Note: the PDK is modified. The flow below ran on ASAP7 with modified .lib files, in which the cells' delays, pin capacitances and power were randomly rescaled. The results are therefore not those of the original ASAP7. The other PDK files (.lef, .gds, wire RC) are unchanged.

--- config.mk ---
export PLATFORM = asap7
export DESIGN_NAME = lift_request_scheduler
export DESIGN_NICKNAME = d
export VERILOG_FILES = /design/src/rtl/lift_pkg.sv /design/src/rtl/lift_floor_picker.sv /design/src/rtl/lift_request_scheduler.sv
export SDC_FILE = /design/constraint.sdc
export NUM_CORES = 1
export LEC_CHECK = 0
export ABC_AREA = 0
export BUFFER_PORTS_ARGS = -buffer_cell BUFx3_ASAP7_75t_R
export CORE_AREA = 2 2 11.3 6.9
export CORNER = TC
export DETAILED_ROUTE_END_ITERATION = 10
export DIE_AREA = 0 0 13.3 8.9
export PLACE_DENSITY = 0.67
export SETUP_SLACK_MARGIN = 15.0
export SYNTH_ARGS = -nofsm -noshare
export SYNTH_HDL_FRONTEND = slang
export SYNTH_SLANG_ARGS = --single-unit
export TC_NLDM_LIB_FILES = /design/modified/asap7sc7p5t_AO_RVT_TT_nldm_211120.lib /design/modified/asap7sc7p5t_INVBUF_RVT_TT_nldm_220122.lib /design/modified/asap7sc7p5t_OA_RVT_TT_nldm_211120.lib /design/modified/asap7sc7p5t_SIMPLE_RVT_TT_nldm_211120.lib /design/modified/asap7sc7p5t_SEQ_RVT_TT_nldm_220123.lib
--- constraint.sdc ---
# times in ps, capacitances in fF
create_clock -name clk -period 770 [get_ports clk]
set_input_delay 38.5 -clock clk [delete_from_list [all_inputs] [get_ports clk]]
set_output_delay 38.5 -clock clk [all_outputs]
set_load 1 [all_outputs]
--- src/rtl/lift_pkg.sv ---
// Shared floor constants and scheduler state encoding for the lift control path.
// lift_fsm uses the same floor constants so req_floor/current_floor widths agree.
package lift_pkg;

    localparam int NUM_FLOORS = 8;
    localparam int FLOOR_W    = $clog2(NUM_FLOORS);

    typedef enum logic [1:0] {
        IDLE       = 2'd0,
        SERVE_UP   = 2'd1,
        SERVE_DOWN = 2'd2
    } sched_state_e;

    // One-hot select of a floor, used to clear the floor being served.
    function automatic logic [NUM_FLOORS-1:0] floor_onehot(input logic [FLOOR_W-1:0] floor);
        return NUM_FLOORS'(1) << floor;
    endfunction

endpackage

--- src/rtl/lift_floor_picker.sv ---
// Combinational priority search: nearest pending floor above and below the lift,
// plus whether the lift's own floor is pending.
module lift_floor_picker
    import lift_pkg::*;
(
    input  logic [NUM_FLOORS-1:0] pending,
    input  logic [FLOOR_W-1:0]    current_floor,
    output logic                  above_hit,
    output logic [FLOOR_W-1:0]    above_idx,
    output logic                  below_hit,
    output logic [FLOOR_W-1:0]    below_idx,
    output logic                  at_hit
);

    always_comb begin
        // NOTE: every output gets a default before the loops so no latch is inferred.
        above_hit = 1'b0;
        above_idx = '0;
        below_hit = 1'b0;
        below_idx = '0;

        // Scan downward so the last match left standing is the lowest floor above.
        for (int i = NUM_FLOORS - 1; i >= 0; i--) begin
            if (pending[i] && (FLOOR_W'(i) > current_floor)) begin
                above_hit = 1'b1;
                above_idx = FLOOR_W'(i);
            end
        end

        // Scan upward so the last match is the highest floor below.
        for (int i = 0; i < NUM_FLOORS; i++) begin
            if (pending[i] && (FLOOR_W'(i) < current_floor)) begin
                below_hit = 1'b1;
                below_idx = FLOOR_W'(i);
            end
        end

        at_hit = pending[current_floor];
    end

endmodule

--- src/rtl/lift_request_scheduler.sv ---
// SCAN scheduler: accumulates call presses into a pending bitmap and drives the
// next target floor to lift_fsm, sweeping in one direction until it runs dry.
module lift_request_scheduler
    import lift_pkg::*;
(
    input  logic                  clk,
    input  logic                  rst,
    input  logic [NUM_FLOORS-1:0] call_btn,
    input  logic [FLOOR_W-1:0]    current_floor,
    input  logic                  door_open,
    output logic [FLOOR_W-1:0]    req_floor,
    output logic                  req_valid,
    output logic [NUM_FLOORS-1:0] pending,
    output logic                  dir_up,
    output logic                  dir_down
);

    sched_state_e          state_q, state_d;
    logic [NUM_FLOORS-1:0] pending_q, pending_d;
    logic [FLOOR_W-1:0]    req_floor_q, req_floor_d;
    logic                  req_valid_q, req_valid_d;
    logic                  dir_up_q, dir_up_d;
    logic                  dir_down_q, dir_down_d;

    logic                  above_hit, below_hit, at_hit;
    logic [FLOOR_W-1:0]    above_idx, below_idx;
    logic [NUM_FLOORS-1:0] clr;

    lift_floor_picker u_picker (
        .pending       (pending_q),
        .current_floor (current_floor),
        .above_hit     (above_hit),
        .above_idx     (above_idx),
        .below_hit     (below_hit),
        .below_idx     (below_idx),
        .at_hit        (at_hit)
    );

    // Clear is applied after the OR, so a press at the served floor is dropped.
    always_comb begin
        clr       = door_open ? floor_onehot(current_floor) : '0;
        pending_d = (pending_q | call_btn) & ~clr;
    end

    always_comb begin
        state_d = state_q;
        unique case (state_q)
            IDLE: begin
                if (above_hit)      state_d = SERVE_UP;
                else if (below_hit) state_d = SERVE_DOWN;
                else if (at_hit)    state_d = IDLE;  // door_open at this floor clears it
            end
            SERVE_UP: begin
                if (above_hit)      state_d = SERVE_UP;
                else if (below_hit) state_d = SERVE_DOWN;
                else                state_d = IDLE;
            end
            SERVE_DOWN: begin
                if (below_hit)      state_d = SERVE_DOWN;
                else if (above_hit) state_d = SERVE_UP;
                else                state_d = IDLE;
            end
            default:                state_d = IDLE;
        endcase
    end

    // Outputs are registered alongside the state, reflecting the state being entered.
    always_comb begin
        req_floor_d = current_floor;
        req_valid_d = 1'b0;
        dir_up_d    = (state_d == SERVE_UP);
        dir_down_d  = (state_d == SERVE_DOWN);
        if (state_d == SERVE_UP) begin
            req_floor_d = above_idx;
            req_valid_d = 1'b1;
        end else if (state_d == SERVE_DOWN) begin
            req_floor_d = below_idx;
            req_valid_d = 1'b1;
        end
    end

    always_ff @(posedge clk) begin
        // NOTE: non-blocking assignments keep every flop sampling pre-edge values.
        if (rst) begin
            state_q     <= IDLE;
            pending_q   <= '0;
            req_floor_q <= '0;
            req_valid_q <= 1'b0;
            dir_up_q    <= 1'b0;
            dir_down_q  <= 1'b0;
        end else begin
            state_q     <= state_d;
            pending_q   <= pending_d;
            req_floor_q <= req_floor_d;
            req_valid_q <= req_valid_d;
            dir_up_q    <= dir_up_d;
            dir_down_q  <= dir_down_d;
        end
    end

    assign req_floor = req_floor_q;
    assign req_valid = req_valid_q;
    assign pending   = pending_q;
    assign dir_up    = dir_up_q;
    assign dir_down  = dir_down_q;

endmodule

--- asap7_excerpts/config.mk ---
# From asap7/config.mk (excerpt)
# A value set with ?= is a default, which the design's own settings replace.
export DONT_USE_CELLS          = *x1p*_ASAP7* *xp*_ASAP7*
export DONT_USE_CELLS          += SDF* ICG*
export IO_PLACER_H             ?= M4
export IO_PLACER_V             ?= M5
export PLACE_DENSITY ?= 0.60
export MIN_ROUTING_LAYER       ?= M2
export MIN_CLK_ROUTING_LAYER   ?= M4
export MAX_ROUTING_LAYER       ?= M7
--- asap7_excerpts/tech.lef ---
# From asap7/lef/asap7_tech_1x_201209.lef (excerpt)
LAYER M2
  TYPE ROUTING ;
  DIRECTION HORIZONTAL ;
  WIDTH 0.018 ;
  PITCH 0.045 0.036 ;
END M2
LAYER M3
  TYPE ROUTING ;
  DIRECTION VERTICAL ;
  PITCH 0.036 ;
  WIDTH 0.018 ;
END M3
LAYER M4
  TYPE ROUTING ;
  DIRECTION HORIZONTAL ;
  PITCH 0.048 ;
  WIDTH 0.024 ;
END M4
LAYER M5
  TYPE ROUTING ;
  DIRECTION VERTICAL ;
  PITCH 0.048 ;
  WIDTH 0.024 ;
END M5
LAYER M6
  TYPE ROUTING ;
  DIRECTION HORIZONTAL ;
  PITCH 0.064 ;
  WIDTH 0.032 ;
END M6
LAYER M7
  TYPE ROUTING ;
  DIRECTION VERTICAL ;
  PITCH 0.064 ;
  WIDTH 0.032 ;
  TYPE ROUTING ;
  DIRECTION VERTICAL ;
END M7
# From asap7/lef/asap7sc7p5t_28_R_1x_220121a.lef (excerpt)
SITE asap7sc7p5t
  CLASS CORE ;
  SIZE 0.054 BY 0.270 ;
END asap7sc7p5t
--- asap7_excerpts/setRC.tcl ---
# From asap7/setRC.tcl (excerpt)
# Resistance in kohm and capacitance in fF, per um of wire. Final timing uses extracted values instead.
set_layer_rc -layer M2 -resistance 4.62311E-02 -capacitance 1.84542E-01
set_layer_rc -layer M3 -resistance 3.63251E-02 -capacitance 1.53955E-01
set_layer_rc -layer M4 -resistance 2.03083E-02 -capacitance 1.89434E-01
set_layer_rc -layer M5 -resistance 1.93005E-02 -capacitance 1.71593E-01
set_layer_rc -layer M6 -resistance 1.18619E-02 -capacitance 1.76146E-01
set_layer_rc -layer M7 -resistance 1.25311E-02 -capacitance 1.47030E-01
set_wire_rc -signal -resistance 3.23151E-02 -capacitance 1.73323E-01
set_wire_rc -clock -resistance 5.13971E-02 -capacitance 1.44549E-01
--- asap7_excerpts/modified/cells.lib ---
/* modified .lib (not the original values) */
/* Excerpt of the modified library that the flow read. It holds, for a selection of cell families,
   the type with the most total area after synthesis of run 1. It also covers part of the worst
   setup path after synthesis of run 1. Some of that path's arcs have their delay table, with only
   the index points near the path's slews and loads. Of an arc's conditions, only those that set its
   delay on the path are kept. The other tables are samples, cut to their first index points. All
   files have the units and conditions of the first. Everything else is left out. */
/* /design/modified/asap7sc7p5t_AO_RVT_TT_nldm_211120.lib (modified) */
library (asap7sc7p5t_AO_RVT_TT_nldm_211120) {
  delay_model : table_lookup;
  capacitive_load_unit (1,ff);
  leakage_power_unit : "1pW";
  time_unit : "1ps";
  voltage_unit : "1V";
  input_threshold_pct_fall : 50;
  input_threshold_pct_rise : 50;
  nom_voltage : 0.7;
  output_threshold_pct_fall : 50;
  output_threshold_pct_rise : 50;
  slew_lower_threshold_pct_fall : 10;
  slew_lower_threshold_pct_rise : 10;
  slew_upper_threshold_pct_fall : 90;
  slew_upper_threshold_pct_rise : 90;
  lu_table_template (delay_template_7x7_x1) {
    variable_1 : input_net_transition;
    variable_2 : total_output_net_capacitance;
  }
  power_lut_template (power_template_7x7_x1) {
    variable_1 : input_transition_time;
    variable_2 : total_output_net_capacitance;
  }
  cell (AO21x1_ASAP7_75t_R) {
    area : 0.08748;
    pin (Y) {
      direction : output;
      function : "(A1 * A2) + (B)";
      max_capacitance : 46.08;
      timing () {
        related_pin : "B";
        timing_sense : positive_unate;
        timing_type : combinational;
        when : "(!A1 * A2)";
        cell_rise (delay_template_7x7_x1) {
          index_1 ("20, 40");
          index_2 ("0.72, 1.44");
          values ( \
            "25.3217, 29.5688", \
            "31.0026, 35.3171" \
          );
        }
      }
    }
    pin (A1) {
      direction : input;
      capacitance : 0.717272;
      rise_capacitance : 0.717272;
      fall_capacitance : 0.706248;
    }
    pin (A2) {
      direction : input;
      capacitance : 0.735326;
      rise_capacitance : 0.735326;
      fall_capacitance : 0.734797;
    }
    pin (B) {
      direction : input;
      capacitance : 0.736251;
      rise_capacitance : 0.728218;
      fall_capacitance : 0.736251;
    }
  }
  cell (AO21x2_ASAP7_75t_R) {
    area : 0.10206;
    pin (Y) {
      direction : output;
      function : "(A1 * A2) + (B)";
      max_capacitance : 92.16;
      timing () {
        related_pin : "B";
        timing_sense : positive_unate;
        timing_type : combinational;
        when : "(!A1 * A2)";
        cell_rise (delay_template_7x7_x1) {
          index_1 ("10, 20, 40");
          index_2 ("2.88, 5.76");
          values ( \
            "28.4163, 36.5811", \
            "32.8262, 41.0368", \
            "39.7467, 48.1803" \
          );
        }
      }
    }
    pin (A1) {
      direction : input;
      capacitance : 0.717677;
      rise_capacitance : 0.717677;
      fall_capacitance : 0.707908;
    }
    pin (A2) {
      direction : input;
      capacitance : 0.737622;
      rise_capacitance : 0.737622;
      fall_capacitance : 0.737103;
    }
    pin (B) {
      direction : input;
      capacitance : 0.738455;
      rise_capacitance : 0.729116;
      fall_capacitance : 0.738455;
    }
  }
  cell (AO221x1_ASAP7_75t_R) {
    area : 0.1458;
    leakage_power () {
      value : 171.784;
    }
    pin (Y) {
      direction : output;
      function : "(A1 * A2) + (B1 * B2) + (C)";
      max_capacitance : 46.08;
      internal_power () {
        related_pin : "C";
        when : "(!A1 * !A2 * !B1 * !B2)";
        rise_power (power_template_7x7_x1) {
          index_1 ("5, 10, 20");
          index_2 ("0.72, 1.44, 2.88");
          values ( \
            "0.0970439, 0.100946, 0.104609", \
            "0.0947123, 0.0984469, 0.102368", \
            "0.0901771, 0.0928285, 0.095823" \
          );
        }
      }
    }
    pin (A1) {
      direction : input;
      capacitance : 0.608764;
      rise_capacitance : 0.599748;
      fall_capacitance : 0.608764;
    }
    pin (A2) {
      direction : input;
      capacitance : 0.564512;
      rise_capacitance : 0.561656;
      fall_capacitance : 0.564512;
    }
    pin (B1) {
      direction : input;
      capacitance : 0.668008;
      rise_capacitance : 0.667762;
      fall_capacitance : 0.668008;
    }
    pin (B2) {
      direction : input;
      capacitance : 0.625591;
      rise_capacitance : 0.625591;
      fall_capacitance : 0.618432;
    }
    pin (C) {
      direction : input;
      capacitance : 0.621339;
      rise_capacitance : 0.613075;
      fall_capacitance : 0.621339;
    }
  }
  cell (AO32x2_ASAP7_75t_R) {
    area : 0.13122;
    pin (Y) {
      direction : output;
      function : "(A1 * A2 * A3) + (B1 * B2)";
      max_capacitance : 92.16;
      timing () {
        related_pin : "B1";
        timing_sense : positive_unate;
        timing_type : combinational;
        when : "(A1 * A2 * !A3 * B2)";
        cell_rise (delay_template_7x7_x1) {
          index_1 ("5, 10, 20");
          index_2 ("1.44, 2.88");
          values ( \
            "38.5958, 44.6858", \
            "40.8502, 46.7848", \
            "45.0815, 51.1577" \
          );
        }
      }
    }
    pin (A1) {
      direction : input;
      capacitance : 0.655835;
      rise_capacitance : 0.650068;
      fall_capacitance : 0.655835;
    }
    pin (A2) {
      direction : input;
      capacitance : 0.537486;
      rise_capacitance : 0.537486;
      fall_capacitance : 0.533304;
    }
    pin (A3) {
      direction : input;
      capacitance : 0.598554;
      rise_capacitance : 0.598554;
      fall_capacitance : 0.59416;
    }
    pin (B1) {
      direction : input;
      capacitance : 0.573359;
      rise_capacitance : 0.573359;
      fall_capacitance : 0.573307;
    }
    pin (B2) {
      direction : input;
      capacitance : 0.517734;
      rise_capacitance : 0.517734;
      fall_capacitance : 0.511128;
    }
  }
}
/* /design/modified/asap7sc7p5t_INVBUF_RVT_TT_nldm_220122.lib (modified) */
library (asap7sc7p5t_INVBUF_RVT_TT_nldm_211120) {
  lu_table_template (delay_template_7x7_x1) {
    variable_1 : input_net_transition;
    variable_2 : total_output_net_capacitance;
  }
  power_lut_template (power_template_7x7_x1) {
    variable_1 : input_transition_time;
    variable_2 : total_output_net_capacitance;
  }
  cell (BUFx6f_ASAP7_75t_R) {
    area : 0.1458;
    leakage_power () {
      value : 957.696;
    }
    pin (Y) {
      direction : output;
      function : "A";
      max_capacitance : 184.32;
      timing () {
        related_pin : "A";
        timing_sense : positive_unate;
        timing_type : combinational;
        cell_rise (delay_template_7x7_x1) {
          index_1 ("5, 10");
          index_2 ("2.88, 5.76, 11.52");
          values ( \
            "18.9487, 22.0724, 27.5581", \
            "21.1817, 24.299, 29.7925" \
          );
        }
      }
    }
    pin (A) {
      direction : input;
      capacitance : 1.17881;
      rise_capacitance : 1.17766;
      fall_capacitance : 1.17881;
    }
  }
  cell (INVx1_ASAP7_75t_R) {
    area : 0.04374;
    leakage_power () {
      value : 69.576;
    }
    pin (Y) {
      direction : output;
      function : "!A";
      max_capacitance : 46.08;
      timing () {
        related_pin : "A";
        timing_sense : negative_unate;
        timing_type : combinational;
        cell_rise (delay_template_7x7_x1) {
          index_1 ("5, 10");
          index_2 ("0.72, 1.44");
          values ( \
            "7.32158, 10.4317", \
            "9.22132, 12.3129" \
          );
        }
      }
      internal_power () {
        related_pin : "A";
        rise_power (power_template_7x7_x1) {
          index_1 ("5, 10, 20");
          index_2 ("0.72, 1.44, 2.88");
          values ( \
            "0.0644353, 0.0661212, 0.0672602", \
            "0.0616056, 0.0631961, 0.0636832", \
            "0.0606134, 0.0616189, 0.0636175" \
          );
        }
      }
    }
    pin (A) {
      direction : input;
      capacitance : 0.843102;
      rise_capacitance : 0.843102;
      fall_capacitance : 0.84272;
    }
  }
}
/* /design/modified/asap7sc7p5t_OA_RVT_TT_nldm_211120.lib (modified) */
library (asap7sc7p5t_OA_RVT_TT_nldm_211120) {
  lu_table_template (delay_template_7x7_x1) {
    variable_1 : input_net_transition;
    variable_2 : total_output_net_capacitance;
  }
  cell (OA21x2_ASAP7_75t_R) {
    area : 0.10206;
    leakage_power () {
      value : 400.1;
    }
    pin (Y) {
      direction : output;
      function : "(A1 * B) + (A2 * B)";
      max_capacitance : 92.16;
      timing () {
        related_pin : "A1";
        timing_sense : positive_unate;
        timing_type : combinational;
        cell_rise (delay_template_7x7_x1) {
          index_1 ("5, 10");
          index_2 ("1.44, 2.88, 5.76");
          values ( \
            "28.3971, 33.3621, 41.9797", \
            "30.4447, 35.4063, 44.0132" \
          );
        }
      }
    }
    pin (A1) {
      direction : input;
      capacitance : 0.643433;
      rise_capacitance : 0.634688;
      fall_capacitance : 0.643433;
    }
    pin (A2) {
      direction : input;
      capacitance : 0.678474;
      rise_capacitance : 0.677352;
      fall_capacitance : 0.678474;
    }
    pin (B) {
      direction : input;
      capacitance : 0.664279;
      rise_capacitance : 0.664279;
      fall_capacitance : 0.655529;
    }
  }
}
/* /design/modified/asap7sc7p5t_SIMPLE_RVT_TT_nldm_211120.lib (modified) */
library (asap7sc7p5t_SIMPLE_RVT_TT_nldm_211120) {
  lu_table_template (delay_template_7x7_x1) {
    variable_1 : input_net_transition;
    variable_2 : total_output_net_capacitance;
  }
  cell (AND2x4_ASAP7_75t_R) {
    area : 0.1458;
    leakage_power () {
      value : 727.962;
    }
    pin (Y) {
      direction : output;
      function : "(A * B)";
      max_capacitance : 184.32;
    }
    pin (A) {
      direction : input;
      capacitance : 1.38081;
      rise_capacitance : 1.38081;
      fall_capacitance : 1.35019;
    }
    pin (B) {
      direction : input;
      capacitance : 1.33166;
      rise_capacitance : 1.33036;
      fall_capacitance : 1.33166;
    }
  }
  cell (AND4x1_ASAP7_75t_R) {
    area : 0.10206;
    pin (Y) {
      direction : output;
      function : "(A * B * C * D)";
      max_capacitance : 46.08;
      timing () {
        related_pin : "A";
        timing_sense : positive_unate;
        timing_type : combinational;
        cell_rise (delay_template_7x7_x1) {
          index_1 ("20, 40");
          index_2 ("0.72, 1.44");
          values ( \
            "44.6509, 50.768", \
            "52.3113, 58.5214" \
          );
        }
      }
      timing () {
        related_pin : "D";
        timing_sense : positive_unate;
        timing_type : combinational;
        cell_rise (delay_template_7x7_x1) {
          index_1 ("10, 20, 40");
          index_2 ("0.72, 1.44");
          values ( \
            "45.1354, 51.2922", \
            "47.442, 53.5887", \
            "51.2912, 57.5192" \
          );
        }
      }
    }
    pin (A) {
      direction : input;
      capacitance : 0.802737;
      rise_capacitance : 0.801175;
      fall_capacitance : 0.802737;
    }
    pin (B) {
      direction : input;
      capacitance : 0.745903;
      rise_capacitance : 0.745903;
      fall_capacitance : 0.730578;
    }
    pin (C) {
      direction : input;
      capacitance : 0.74156;
      rise_capacitance : 0.74156;
      fall_capacitance : 0.723722;
    }
    pin (D) {
      direction : input;
      capacitance : 0.766502;
      rise_capacitance : 0.766502;
      fall_capacitance : 0.748983;
    }
  }
  cell (NAND2x1_ASAP7_75t_R) {
    area : 0.08748;
    leakage_power () {
      value : 190.682;
    }
    pin (Y) {
      direction : output;
      function : "(!A) + (!B)";
      max_capacitance : 46.08;
      timing () {
        related_pin : "A";
        timing_sense : negative_unate;
        timing_type : combinational;
        cell_rise (delay_template_7x7_x1) {
          index_1 ("5, 10");
          index_2 ("0.72, 1.44, 2.88");
          values ( \
            "10.4809, 13.4747, 19.314", \
            "12.2134, 15.3055, 21.1254" \
          );
        }
      }
    }
    pin (A) {
      direction : input;
      capacitance : 1.25753;
      rise_capacitance : 1.25753;
      fall_capacitance : 1.21154;
    }
    pin (B) {
      direction : input;
      capacitance : 1.25772;
      rise_capacitance : 1.25583;
      fall_capacitance : 1.25772;
    }
  }
  cell (NOR2x1_ASAP7_75t_R) {
    area : 0.08748;
    leakage_power () {
      value : 118.17;
    }
    pin (Y) {
      direction : output;
      function : "(!A * !B)";
      max_capacitance : 46.08;
      timing () {
        related_pin : "A";
        timing_sense : negative_unate;
        timing_type : combinational;
        cell_rise (delay_template_7x7_x1) {
          index_1 ("5, 10");
          index_2 ("0.72, 1.44");
          values ( \
            "13.0096, 16.9424", \
            "15.1173, 19.0811" \
          );
        }
      }
    }
    pin (A) {
      direction : input;
      capacitance : 0.961306;
      rise_capacitance : 0.925193;
      fall_capacitance : 0.961306;
    }
    pin (B) {
      direction : input;
      capacitance : 0.976493;
      rise_capacitance : 0.976493;
      fall_capacitance : 0.974122;
    }
  }
  cell (OR2x2_ASAP7_75t_R) {
    area : 0.08748;
    leakage_power () {
      value : 411.51;
    }
    pin (Y) {
      direction : output;
      function : "(A) + (B)";
      max_capacitance : 92.16;
      timing () {
        related_pin : "A";
        timing_sense : positive_unate;
        timing_type : combinational;
        cell_rise (delay_template_7x7_x1) {
          index_1 ("20, 40");
          index_2 ("1.44, 2.88");
          values ( \
            "36.2882, 41.4256", \
            "45.3574, 50.5529" \
          );
        }
      }
    }
    pin (A) {
      direction : input;
      capacitance : 0.521919;
      rise_capacitance : 0.510322;
      fall_capacitance : 0.521919;
    }
    pin (B) {
      direction : input;
      capacitance : 0.536387;
      rise_capacitance : 0.536387;
      fall_capacitance : 0.535146;
    }
  }
}
/* /design/modified/asap7sc7p5t_SEQ_RVT_TT_nldm_220123.lib (modified) */
library (asap7sc7p5t_SEQ_RVT_TT_nldm_220123) {
  lu_table_template (delay_template_7x7) {
    variable_1 : input_net_transition;
    variable_2 : total_output_net_capacitance;
  }
  power_lut_template (passive_power_template_7x1) {
    variable_1 : input_transition_time;
  }
  cell (DFFHQNx1_ASAP7_75t_R) {
    area : 0.2916;
    leakage_power () {
      value : 402.04;
    }
    pin (QN) {
      direction : output;
      function : "IQN";
      max_capacitance : 46.08;
      timing () {
        related_pin : "CLK";
        timing_sense : non_unate;
        timing_type : rising_edge;
        cell_rise (delay_template_7x7) {
          index_1 ("5, 10");
          index_2 ("0.72, 1.44, 2.88");
          values ( \
            "49.2299, 54.3464, 62.6796", \
            "51.0419, 56.1642, 64.4992" \
          );
        }
      }
    }
    pin (CLK) {
      direction : input;
      capacitance : 0.621904;
      rise_capacitance : 0.621552;
      fall_capacitance : 0.621904;
      internal_power () {
        when : "(!D * !QN)";
        fall_power (passive_power_template_7x1) {
          index_1 ("5, 10");
          values ( \
            "0.292657, 0.290907" \
          );
        }
      }
    }
    pin (D) {
      direction : input;
      capacitance : 0.732057;
      rise_capacitance : 0.732057;
      fall_capacitance : 0.727975;
    }
    ff (IQN,IQNN) {
      clocked_on : "CLK";
      next_state : "!D";
    }
  }
}
(results with the modified .lib)
Yosys cells after proc, flatten, opt, wreduce, memory -nomap -nowiden
Cells that the tools add are included.
{"block": "totals", "regBits": 16, "output_inout_bits": 14, "inputBits": 14}
{"block": "op_classes", "n_mux": 42, "bitwise": 3, "n_reduce_logical": 15, "magnitude_cmp": 15, "n_shift": 1, "eq_ne": 4}
{"cell": "$mux W3", "count": 12}
{"cell": "$mux W1", "count": 19}
{"cell": "$mux W2", "count": 8}
{"cell": "$logic_and A1 B1 Y1", "count": 14}
{"cell": "$gt A3 B3 Y1 const A", "count": 4}
{"cell": "$lt A3 B3 Y1 const A", "count": 3}
{"cell": "$and A8 B8 Y8", "count": 1}
{"cell": "$mux W8", "count": 1}
{"cell": "$not A8 Y8", "count": 1}
{"cell": "$or A8 B8 Y8", "count": 1}
{"cell": "$shl A1 B3 Y8 const A", "count": 1}
{"cell": "$gt A2 B3 Y1 const A", "count": 2}
{"cell": "$lt A1 B3 Y1 const A", "count": 2}
{"cell": "$lt A2 B3 Y1 const A", "count": 2}
{"cell": "$pmux W2 S3", "count": 1}
{"cell": "$eq A2 B1 Y1 const B", "count": 2}
{"cell": "$eq A2 B2 Y1 const B", "count": 2}
{"cell": "$lt A3 B4 Y1 const B", "count": 1}
{"cell": "$bmux W1 S3", "count": 1}
{"cell": "$gt A1 B3 Y1 const A", "count": 1}
{"cell": "$logic_not A2 Y1", "count": 1}

Logic depth before layout (Yosys ltp)
Gate-level depths: netlist of run 1.
{"block": "logic_depth", "ltp_word": 15, "mapped_depth": 9}

Hierarchy
Synthesis of run 1 repeated with hierarchy kept, for this count alone.
{"block": "hier_totals", "cells_unflattened": 154, "hier_area_um2": 16.723}
{"mod": "lift_request_scheduler", "n_inst": 1, "cells_per_inst": 81, "area_each_um2": 9.535}
{"mod": "lift_floor_picker", "n_inst": 1, "cells_per_inst": 73, "area_each_um2": 7.188}

Worst setup path before layout of run 1
No wires, ideal clock.
{"block": "synth_timing", "path_kind": "register -> register", "startpoint": "register pending_q[4], in the netlist pending[4]", "endpoint": "register req_floor_q[0], in the netlist req_floor[0]", "path_stages_with_launch": 8, "t_arrival_ps": 347.3, "slack_ps": 400.4, "synth_period_minus_slack_ps": 369.6, "cell_sequence": "DFFHQNx1 -> OR2x2 -> AO21x2 -> AND4x1 -> AO21x2 -> AND4x1 -> AO21x1 -> AO32x2"}
{"block": "synth_via", "elab_chain_len": 11}
{"element": "start, declared", "line": "lift_request_scheduler.sv:19", "source": "logic [NUM_FLOORS-1:0] pending_q, pending_d;"}
{"element": "start signal, assigned", "line": "lift_request_scheduler.sv:93", "source": "pending_q <= pending_d;"}
{"element": "$logic_and A1 B1 Y1", "line": "lift_floor_picker.sv:24", "source": "if (pending[i] && (FLOOR_W'(i) > current_floor)) begin"}
{"element": "$mux W1 (4 in a row)", "line": "lift_floor_picker.sv:24"}
{"element": "$mux W1", "line": "lift_request_scheduler.sv:60", "source": "else if (above_hit) state_d = SERVE_UP;"}
{"element": "$mux W2", "line": "lift_request_scheduler.sv:59", "source": "if (below_hit) state_d = SERVE_DOWN;"}
{"element": "$pmux W2 S3", "line": "lift_request_scheduler.sv:47", "source": "unique case (state_q)"}
{"element": "$eq A2 B2 Y1", "line": "lift_request_scheduler.sv:76", "source": "end else if (state_d == SERVE_DOWN) begin"}
{"element": "$mux W3", "line": "lift_request_scheduler.sv:76"}
{"element": "$mux W3 *", "line": "lift_request_scheduler.sv:73", "source": "if (state_d == SERVE_UP) begin"}
{"element": "end signal, assigned", "line": "lift_request_scheduler.sv:94", "source": "req_floor_q <= req_floor_d;"}
{"element": "end, declared", "line": "lift_request_scheduler.sv:20", "source": "logic [FLOOR_W-1:0] req_floor_q, req_floor_d;"}
Mark *: on every way between the ends. The rest lies on a longest branch, timed or not. The select of a mux whose other input is x is not followed.
A chain may end at the register's enable or synchronous reset.

Final worst setup path of run 1
Same ends and word-level chain as after synthesis.

Cells and area after synthesis of run 1, for the excerpt's cell types
{"lib_cell": "DFFHQNx1", "count": 14, "area_um2": 4.082}
{"lib_cell": "INVx1", "count": 36, "area_um2": 1.575}
{"lib_cell": "AO221x1", "count": 8, "area_um2": 1.166}
{"lib_cell": "AO21x1", "count": 13, "area_um2": 1.137}
{"lib_cell": "OA21x2", "count": 6, "area_um2": 0.612}
{"lib_cell": "BUFx6f", "count": 3, "area_um2": 0.437}
{"lib_cell": "NOR2x1", "count": 5, "area_um2": 0.437}
{"lib_cell": "AO21x2", "count": 4, "area_um2": 0.408}
{"lib_cell": "NAND2x1", "count": 4, "area_um2": 0.350}
{"lib_cell": "AND2x4", "count": 2, "area_um2": 0.292}
{"lib_cell": "AO32x2", "count": 2, "area_um2": 0.262}
{"lib_cell": "OR2x2", "count": 3, "area_um2": 0.262}
{"lib_cell": "AND4x1", "count": 2, "area_um2": 0.204}
{"lib_cell": "other types (17)", "count": 25, "area_um2": 3.062}
{"lib_cell": "total", "count": 127, "area_um2": 14.288}

Worst setup path after synthesis of run 1, arc by arc
No wires, ideal clock.
{"block": "synth_launch", "path_kind": "register -> register", "launch_clk_at_ps": 0.0}
{"lib_cell": "DFFHQNx1", "arc": "CLK -> QN", "edges": "rise -> rise", "input_transition_ps": 0.0, "fanout": 4, "load_cap_fF": 2.88, "cell_delay_ps": 60.9}
{"lib_cell": "OR2x2", "arc": "A -> Y", "edges": "rise -> rise", "input_transition_ps": 39.0, "fanout": 2, "load_cap_fF": 1.45, "cell_delay_ps": 45.0}
{"lib_cell": "AO21x2", "arc": "A2 -> Y", "edges": "rise -> rise", "input_transition_ps": 18.2, "fanout": 4, "load_cap_fF": 4.39, "cell_delay_ps": 42.9}
{"lib_cell": "AND4x1", "arc": "D -> Y", "edges": "rise -> rise", "input_transition_ps": 34.3, "fanout": 1, "load_cap_fF": 0.73, "cell_delay_ps": 50.3}
{"lib_cell": "AO21x2", "arc": "B -> Y", "edges": "rise -> rise", "input_transition_ps": 22.6, "fanout": 4, "load_cap_fF": 3.52, "cell_delay_ps": 35.6}
{"lib_cell": "AND4x1", "arc": "A -> Y", "edges": "rise -> rise", "input_transition_ps": 28.7, "fanout": 1, "load_cap_fF": 0.73, "cell_delay_ps": 48.1}
{"lib_cell": "AO21x1", "arc": "B -> Y", "edges": "rise -> rise", "input_transition_ps": 22.2, "fanout": 1, "load_cap_fF": 0.57, "cell_delay_ps": 25.1}
{"lib_cell": "AO32x2", "arc": "B1 -> Y", "edges": "rise -> rise", "input_transition_ps": 13.9, "fanout": 1, "load_cap_fF": 0.73, "cell_delay_ps": 39.6}
{"block": "synth_capture", "t_arrival_ps": 347.3, "t_required_ps": 747.7, "slack_ps": 400.4}

(results with the modified .lib)
==> run metrics, run 1 <==
fraction of layout cells with a size suffix above 1=0.368; ys flop type=DFFHQNx1; number of port buffers=27; core box area=42.4 sq um; maximum VDD drop=0.000749 V; critical path class=reg -> reg; CTS H-tree lvls=1; final setup violating endpoints=0; Detailed Route WL=312 um; initial core utilization=0.337; clk slew on worst S/H paths=42 ps; Synth top area share=0.286; DR DRC count=0; Antenna Diode Count=0; Pins Over Slew Limit=0; most common cell after layout, fill and taps aside=INVx1; hold violation count in the final report=0; fin crit period=396 ps; family with the most delay on the worst path=simple AND/OR/NAND/NOR gates; RSZ-0062 raised after global routing=false; commonest cells after routing, fill and taps aside=INVx1 (36), BUFx3 (27), DFFHQNx1 (14); worst hold path type=in -> reg; Crit. End Element=flop; Seq/Total Area, Yosys=0.286; status=completed; clk root buf=BUFx2; Slowest-stage cell, CP=DFFHQNx1; Nets=167; Worst-Margin Slew=85.7 ps; top post-synthesis cells by area=DFFHQNx1 (29%), INVx1 (11%), AO221x1 (8.2%), AO21x1 (8.0%), OA21x2 (4.3%); leak pwr=27.2 nW; crit path max fanout=4; Pre-antenna DRT Iters=4; top-level port count=28; synthesized flop and latch total=14; DIE AREA=118 sq um; Cell variety after synth=30; crit share post-route=0.514; CP startpoint kind=flop; Resized Gates After CTS=0; critical path data arrival time=441 ps; Yosys warning total=1; CP cell instances=OR2x2 > AO21x2 > AND4x1 > AO21x2 > AND4x1 > AO21x1 > AO32x2; Die Span Y=8.90 um; Async S/R FF share, synth=0; f_max=2530 MHz; Final Non-Filler Cells=186; cts hold-fix bufs=0; CTS tree=built; Antenna Violating Nets Remaining=0; post-synthesis net count=141; Mapped Area=14.3 sq um; Crit path largest cell delay=76 ps; Avg Cell Area, Syn=0.113 sq um; Setup Buffers After CTS=0; worst-case clock buffer depth=2; post-synth top area cell=DFFHQNx1; Setup TNS Final=0 ps; first-pass GRT wire length=505 um; dpl hpwl=256 um; CTS Buf Count=3; P per Cell Area=2960 nW/um^2; later-pin clock latency in the skew report=60 ps; clk_skew=5.23 ps; largest net degree at the start of global routing=22; GRT overflow=0; number of core rows=17; crit path buf inv count=0; slew margin rel.=0.732; Worst Path Required=815 ps; dpl cells=182; Clock Sinks=14; gr usage total=0.0324; Mapped Cells=127; vias per cell=6.16; fillers=228; routed vias=1146; Initial DRC Count=9; reported max-cap violation count=0; vias in the first global route=1070; DR WL/cell=1.68 um; Layout Area Growth over Synthesis=21.6%; die width=13.3 um; GP Congestion=0.560
==> sequential cells by signal, summed over array words and instances, names as in the netlist <==
| name | cells |
|---|---|
| state_q | 1 |
| req_valid | 1 |
| pending | 8 |
| dir_up | 1 |
| req_floor | 3 |
==> worst min-delay path, stage by stage <==
cell      delay (ps)
BUFx3             18
INVx1              9
AOI211x1          23
==> routing by layer <==
layer  GRT usage  wire length, um
M7             0                0
M3        0.0594              138
M6             0                0
M4        0.0136               27
M2        0.0720              127
M5        0.0128               19
==> where the power goes <==
group          switching, W  internal, W  total (W)  leakage [nW]
Clock            0.00000873   0.00000623  0.0000150          1.20
Combinational     0.0000124   0.00000951  0.0000219          20.4
Sequential       0.00000207    0.0000124  0.0000145          5.59
Total             0.0000232    0.0000282  0.0000514          27.2
==> cells by family (layout without fill, tap and decap cells) <==
family,after synthesis,in the layout,synth area share
buffers and inverters,42,67,0.158
DFF,14,14,0.286
and+or+nand+nor,26,26,0.190
AOI/OAI and AO/OA,45,45,0.366
==> stage by stage <==
stage               area (sq um)  worst slack, ps  utilization  total power (W)  hold slack [ps]
floorplan                   14.3              400            -        0.0000319             58.4
global placement            17.0              349        0.400        0.0000371             78.1
detailed placement          17.0              340        0.400        0.0000371             79.8
CTS                         17.4              375        0.410        0.0000521             9.23
global route                17.4              367        0.410        0.0000538             7.64
finish                      17.4              374        0.410        0.0000514             9.19
==> path summary, 6_finish.rpt <==
kind                    start            to  slack, ps  depth (start not counted)
hold reg to reg    pending[3]    pending[3]         77                          1
setup reg to reg   pending[4]  req_floor[0]        374                          7
setup / recovery   pending[4]  req_floor[0]        374                          7
hold / removal    call_btn[3]    pending[3]          9                          3
==> cell usage after synthesis, types with 2 or more instances <==
master	n
INVx1	36
DFFHQNx1	14
AO21x1	13
AO221x1	8
OA21x2	6
NOR2x1	5
AO21x2	4
NAND2x1	4
AND2x2	3
AO32x1	3
BUFx6f	3
OR2x2	3
AND2x4	2
AND4x1	2
AO32x2	2
AOI211x1	2
BUFx3	2
OAI22x1	2
OR3x1	2
==> layout make-up <==
type | instances | area [sq um] | area share
Timing Repair Buffer | 27 | 2.36 | 0.136
Multi-Input combinational cell | 71 | 7.95 | 0.457
Inverter | 36 | 1.57 | 0.0906
Tap cell | 34 | 0.991 | 0.0570
Clock buffer | 4 | 0.423 | 0.0243
Sequential cell | 14 | 4.08 | 0.235
(Power assumes the default switching activity.)
==> run 2, diff against run 1 <==
- clock period: 770 -> 385 ps (I/O delays scaled with it)
(results with the modified .lib)
==> run 2 against run 1 <==
Against the previous run: critical path depth unchanged; worst setup slack worse by 360 ps; global-route usage up 0.26 points; sequential cell count unchanged; power up 93%; largest cell class unchanged.
==> run metrics, run 2 (synthesis results as in run 1) <==
status=completed; f_max=2710 MHz; CTS Buf Count=3; initial core utilization=0.337; Pins Over Slew Limit=0; CP cell instances=INVx1 > AND2x4 > AO221x1 > AOI211x1 > OA21x2 > NOR2x1 > AO32x2; most common cell after layout, fill and taps aside=BUFx3; Die Span Y=8.90 um; Antenna Violating Nets Remaining=0; worst-case clock buffer depth=2; clk slew on worst S/H paths=39 ps; hold slack final=5.24 ps; dpl hpwl=275 um; crit path max fanout=4; hold violation count in the final report=0; final setup violating endpoints=0; Flop pwr share=0.289; vias per cell=6.15; fraction of layout cells with a size suffix above 1=0.429; Clock Sinks=14; maximum VDD drop=0.00153 V; internal power of the cells=0.0000524 W; number of core rows=17; P per Cell Area=5330 nW/um^2; Crit path largest cell delay=75 ps; clk root buf=BUFx2; Resized Gates After CTS=0; routed vias=1242; Antenna Diode Count=0; Worst-Margin Slew=62.0 ps; RSZ-0062 raised after global routing=true; Detailed Route WL=337 um; fin crit period=369 ps; critical path class=reg -> reg; CTS H-tree lvls=1; critical path data arrival time=426 ps; family with the most delay on the worst path=compound AO/OA/AOI/OAI gates; Final Non-Filler Cells=202; crit path buf inv count=1; switching share of total power=0.471; Crit. End Element=flop; combinational share of power=0.493; number of port buffers=27; Nets=184; Initial DRC Count=47; gr usage total=0.0350; Psw=0.0000468 W; Pre-antenna DRT Iters=2; clock power share=0.218; largest net degree at the start of global routing=16; dpl cells=191; Largest register FFs=8; Setup TNS Final=0 ps; CP startpoint kind=flop; leak pwr=30.8 nW; core box area=42.4 sq um; CTS tree=built; Core Util, Final=0.440; vias in the first global route=1190; crit share post-route=0.959; die width=13.3 um; DIE AREA=118 sq um; DR WL/cell=1.67 um; top-level port count=28; worst hold path type=in -> reg; Worst Path Required=442 ps; Layout Area Growth over Synthesis=30.4%; reported max-cap violation count=0; Slowest-stage cell, CP=DFFHQNx1; later-pin clock latency in the skew report=59 ps; DR DRC count=0; clk_skew=4.97 ps; first-pass GRT wire length=543 um; slew margin rel.=0.806; GRT overflow=0; commonest cells after routing, fill and taps aside=BUFx3 (42), INVx1 (36), DFFHQNx1 (14); GP Congestion=0.584
-- run 2: worst min-delay path, delay by kind of cell --
kind	cells	cell delay, ps
AO/OA/AOI/OAI	1	34
buffers and inverters	2	30
-- run 2: final cells by class --
type / instances / area [sq um]
clock buffers: 3 / 0.219
fillers: 234 / 23.8
inverters: 36 / 1.57
multi-input cells: 71 / 7.95
flip-flops and latches: 14 / 4.08
well taps: 34 / 0.991
repair buffers: 44 / 3.82
-- run 2: final timing paths --
kind / startpoint / to / slack, ps / cells past startpoint
hold reg to reg: pending[0] / pending[0] / 93 / 2
setup reg to reg: pending[1] / req_floor[0] / 16 / 7
hold / removal: door_open / pending[7] / 5 / 3
setup / recovery: pending[1] / req_floor[0] / 16 / 7
-- run 2: repair_timing --
item / 4_1_cts / 5_1_grt
pin swaps: 0 / 3
hold buffers: 2 / 0
cloned: 0 / 0
endpoints found under the setup margin: 2 / 3
setup buffers: 6 / 0
hold endpoints to repair: 1 / 0
-- run 2: power groups by stage --
stage	Clock [W]	Sequential, W	Combinational (W)
after CTS	0.0000222	0.0000286	0.0000494
after global placement	0	0.0000298	0.0000465
after detailed placement	0	0.0000298	0.0000468
after floorplan	0	0.0000294	0.0000343
after global routing	0.0000237	0.0000290	0.0000515
final	0.0000217	0.0000286	0.0000489
-- run 2: layer usage --
| metal | up-vias | global-route usage | routed length, um |
|---|---|---|---|
| M1 | 510 | - | - |
| M2 | 649 | 0.0734 | 134 |
| M3 | 64 | 0.0697 | 154 |
| M4 | 19 | 0.0133 | 29 |
| M5 | 0 | 0.0135 | 19 |
| M6 | 0 | 0 | 0 |
| M7 | - | 0 | 0 |
-- run 2: per-stage QoR --
step	instance area, sq um	power [W]	setup WS [ps]
after floorplan	14.3	0.0000637	15.4
after global placement	17.7	0.0000764	13.3
after global routing	18.6	0.000104	7.98
final	18.6	0.0000992	15.7
after detailed placement	17.7	0.0000766	5.03
after CTS	18.6	0.000100	17.7
==> run 3, diff against run 2 <==
- PLACE_DENSITY: 0.67 -> 0.58
- RECOVER_POWER: default -> 50
(results with the modified .lib)
==> run 3 against run 2 <==
Against the previous run: clock skew shrank 0.73 ps; highest routed layer unchanged; final cell count up 0.50%; die area unchanged; worst hold slack better by 0.71 ps; wire length grew 2.4%; critical path type unchanged.
==> run metrics, run 3 (synthesis results as in run 1) <==
die width=13.3 um; clk slew on worst S/H paths=38 ps; status=completed; Largest register FFs=8; placed inst area=17.7 sq um; fraction of layout cells with a size suffix above 1=0.426; maximum VDD drop=0.00151 V; DR WL/cell=1.70 um; crit share post-route=0.956; design area=18.5 sq um; critical path class=reg -> reg; Detailed Route WL=345 um; DIE AREA=118 sq um; number of core rows=17; P per Cell Area=5300 nW/um^2; Setup TNS Final=0 ps; Crit path largest cell delay=71 ps; Slowest-stage cell, CP=DFFHQNx1; Pins Over Slew Limit=0; total power=0.0000978 W; first-pass GRT wire length=552 um; GRT overflow=0; number of port buffers=27; gr usage total=0.0365; Clock Sinks=14; largest net degree at the start of global routing=18; CP cell instances=AO21x2 > OA22x2 > AND4x1 > AO21x2 > AND4x1 > AO21x1 > AO32x2; start point of the critical path=pending[3]; clk root buf=BUFx2; Core Util, Final=0.436; Worst-Margin Slew=97.3 ps; fillers=244; Antenna Violating Nets Remaining=0; worst hold path type=in -> reg; fin crit period=368 ps; CTS H-tree lvls=1; commonest cells after routing, fill and taps aside=INVx1 (36), BUFx3 (33), BUFx2 (15); initial core utilization=0.337; Critical Path Stages=7; reported max-cap violation count=0; Layout Area Growth over Synthesis=29.2%; leak pwr=29.9 nW; later-pin clock latency in the skew report=58 ps; worst-case clock buffer depth=2; Pre-antenna DRT Iters=4; crit path max fanout=4; routed vias=1204; f_max=2720 MHz; Nets=185; GP Congestion=0.577; vias per cell=5.93; clk_skew=4.24 ps; Antenna Diode Count=0; top-level port count=28; CTS tree=built; core box area=42.4 sq um; critical path data arrival time=412 ps; vias in the first global route=1152; crit path buf inv count=0; final setup violating endpoints=0; CP startpoint kind=flop; DR DRC count=0; Final WS setup=16.8 ps; RR Endpoint=req_floor[0]; Worst R2R Setup Slack=17 ps; CTS Buf Count=3; Crit. End Element=flop; hold violation count in the final report=0; family with the most delay on the worst path=compound AO/OA/AOI/OAI gates; Reg2Reg Depth=7; R2R Path Start=pending[3]; most common cell after layout, fill and taps aside=INVx1; dpl hpwl=283 um; slew margin rel.=0.696; Initial DRC Count=25; Die Span Y=8.90 um; RSZ-0062 raised after global routing=true; Worst Path Required=429 ps; Critical path destination=req_floor[0]; pre-CTS WS=3.98 ps
==> run 3: area by class of cell <==
cell class	count	area, sq um	share of cell area
multi-input combinational	71	7.83	0.424
sequential	14	4.08	0.221
timing repair buffer	45	3.76	0.204
inverter	36	1.57	0.0853
tap	34	0.991	0.0537
clock buffer	3	0.219	0.0118
==> run 3: worst min-delay path by stage <==
| stage | startpoint | endpoint | slack, ps | cells after the start |
|---|---|---|---|---|
| after floorplan | call_btn[3] | pending[3] | 39 | 2 |
| after global placement | call_btn[3] | pending[3] | 62 | 3 |
| after detailed placement | call_btn[3] | pending[3] | 62 | 3 |
| after CTS | door_open | pending[0] | 4 | 3 |
| after global routing | door_open | pending[7] | 4 | 3 |
| final | door_open | pending[0] | 6 | 3 |
==> run 3: per-layer routing <==
metal  share of wire  track usage  routed length (um)
M5             0.067       0.0181                  23
M6                 0            0                   0
M3              0.45       0.0681                 156
M7                 0            0                   0
M2              0.40       0.0764                 138
M4             0.075       0.0156                  26
==> run 3: report_power, final <==
| part | switching, W | total [W] | internal, W |
|---|---|---|---|
| Sequential | 0.00000349 | 0.0000284 | 0.0000249 |
| Combinational | 0.0000267 | 0.0000479 | 0.0000211 |
| Clock | 0.0000162 | 0.0000215 | 0.00000534 |
==> run 3: tightest hold or removal path: stages <==
cell     delay (ps)
BUFx3            21
AO221x1          34
INVx1            10
==> run 3: through the flow <==
step                std cells  hold WS (ps)
floorplan                 127          39.2
global placement          191          61.8
detailed placement        191          62.2
CTS                       200          4.01
global route              203          4.46
finish                    203          5.95
==> run 3: timing repair <==
action,in CTS,in global routing
hold endpoints to repair,1,0
setup buffers,4,3
hold buffers,2,0
resized for setup,0,0
setup endpoints to repair,1,3
gates cloned,0,0
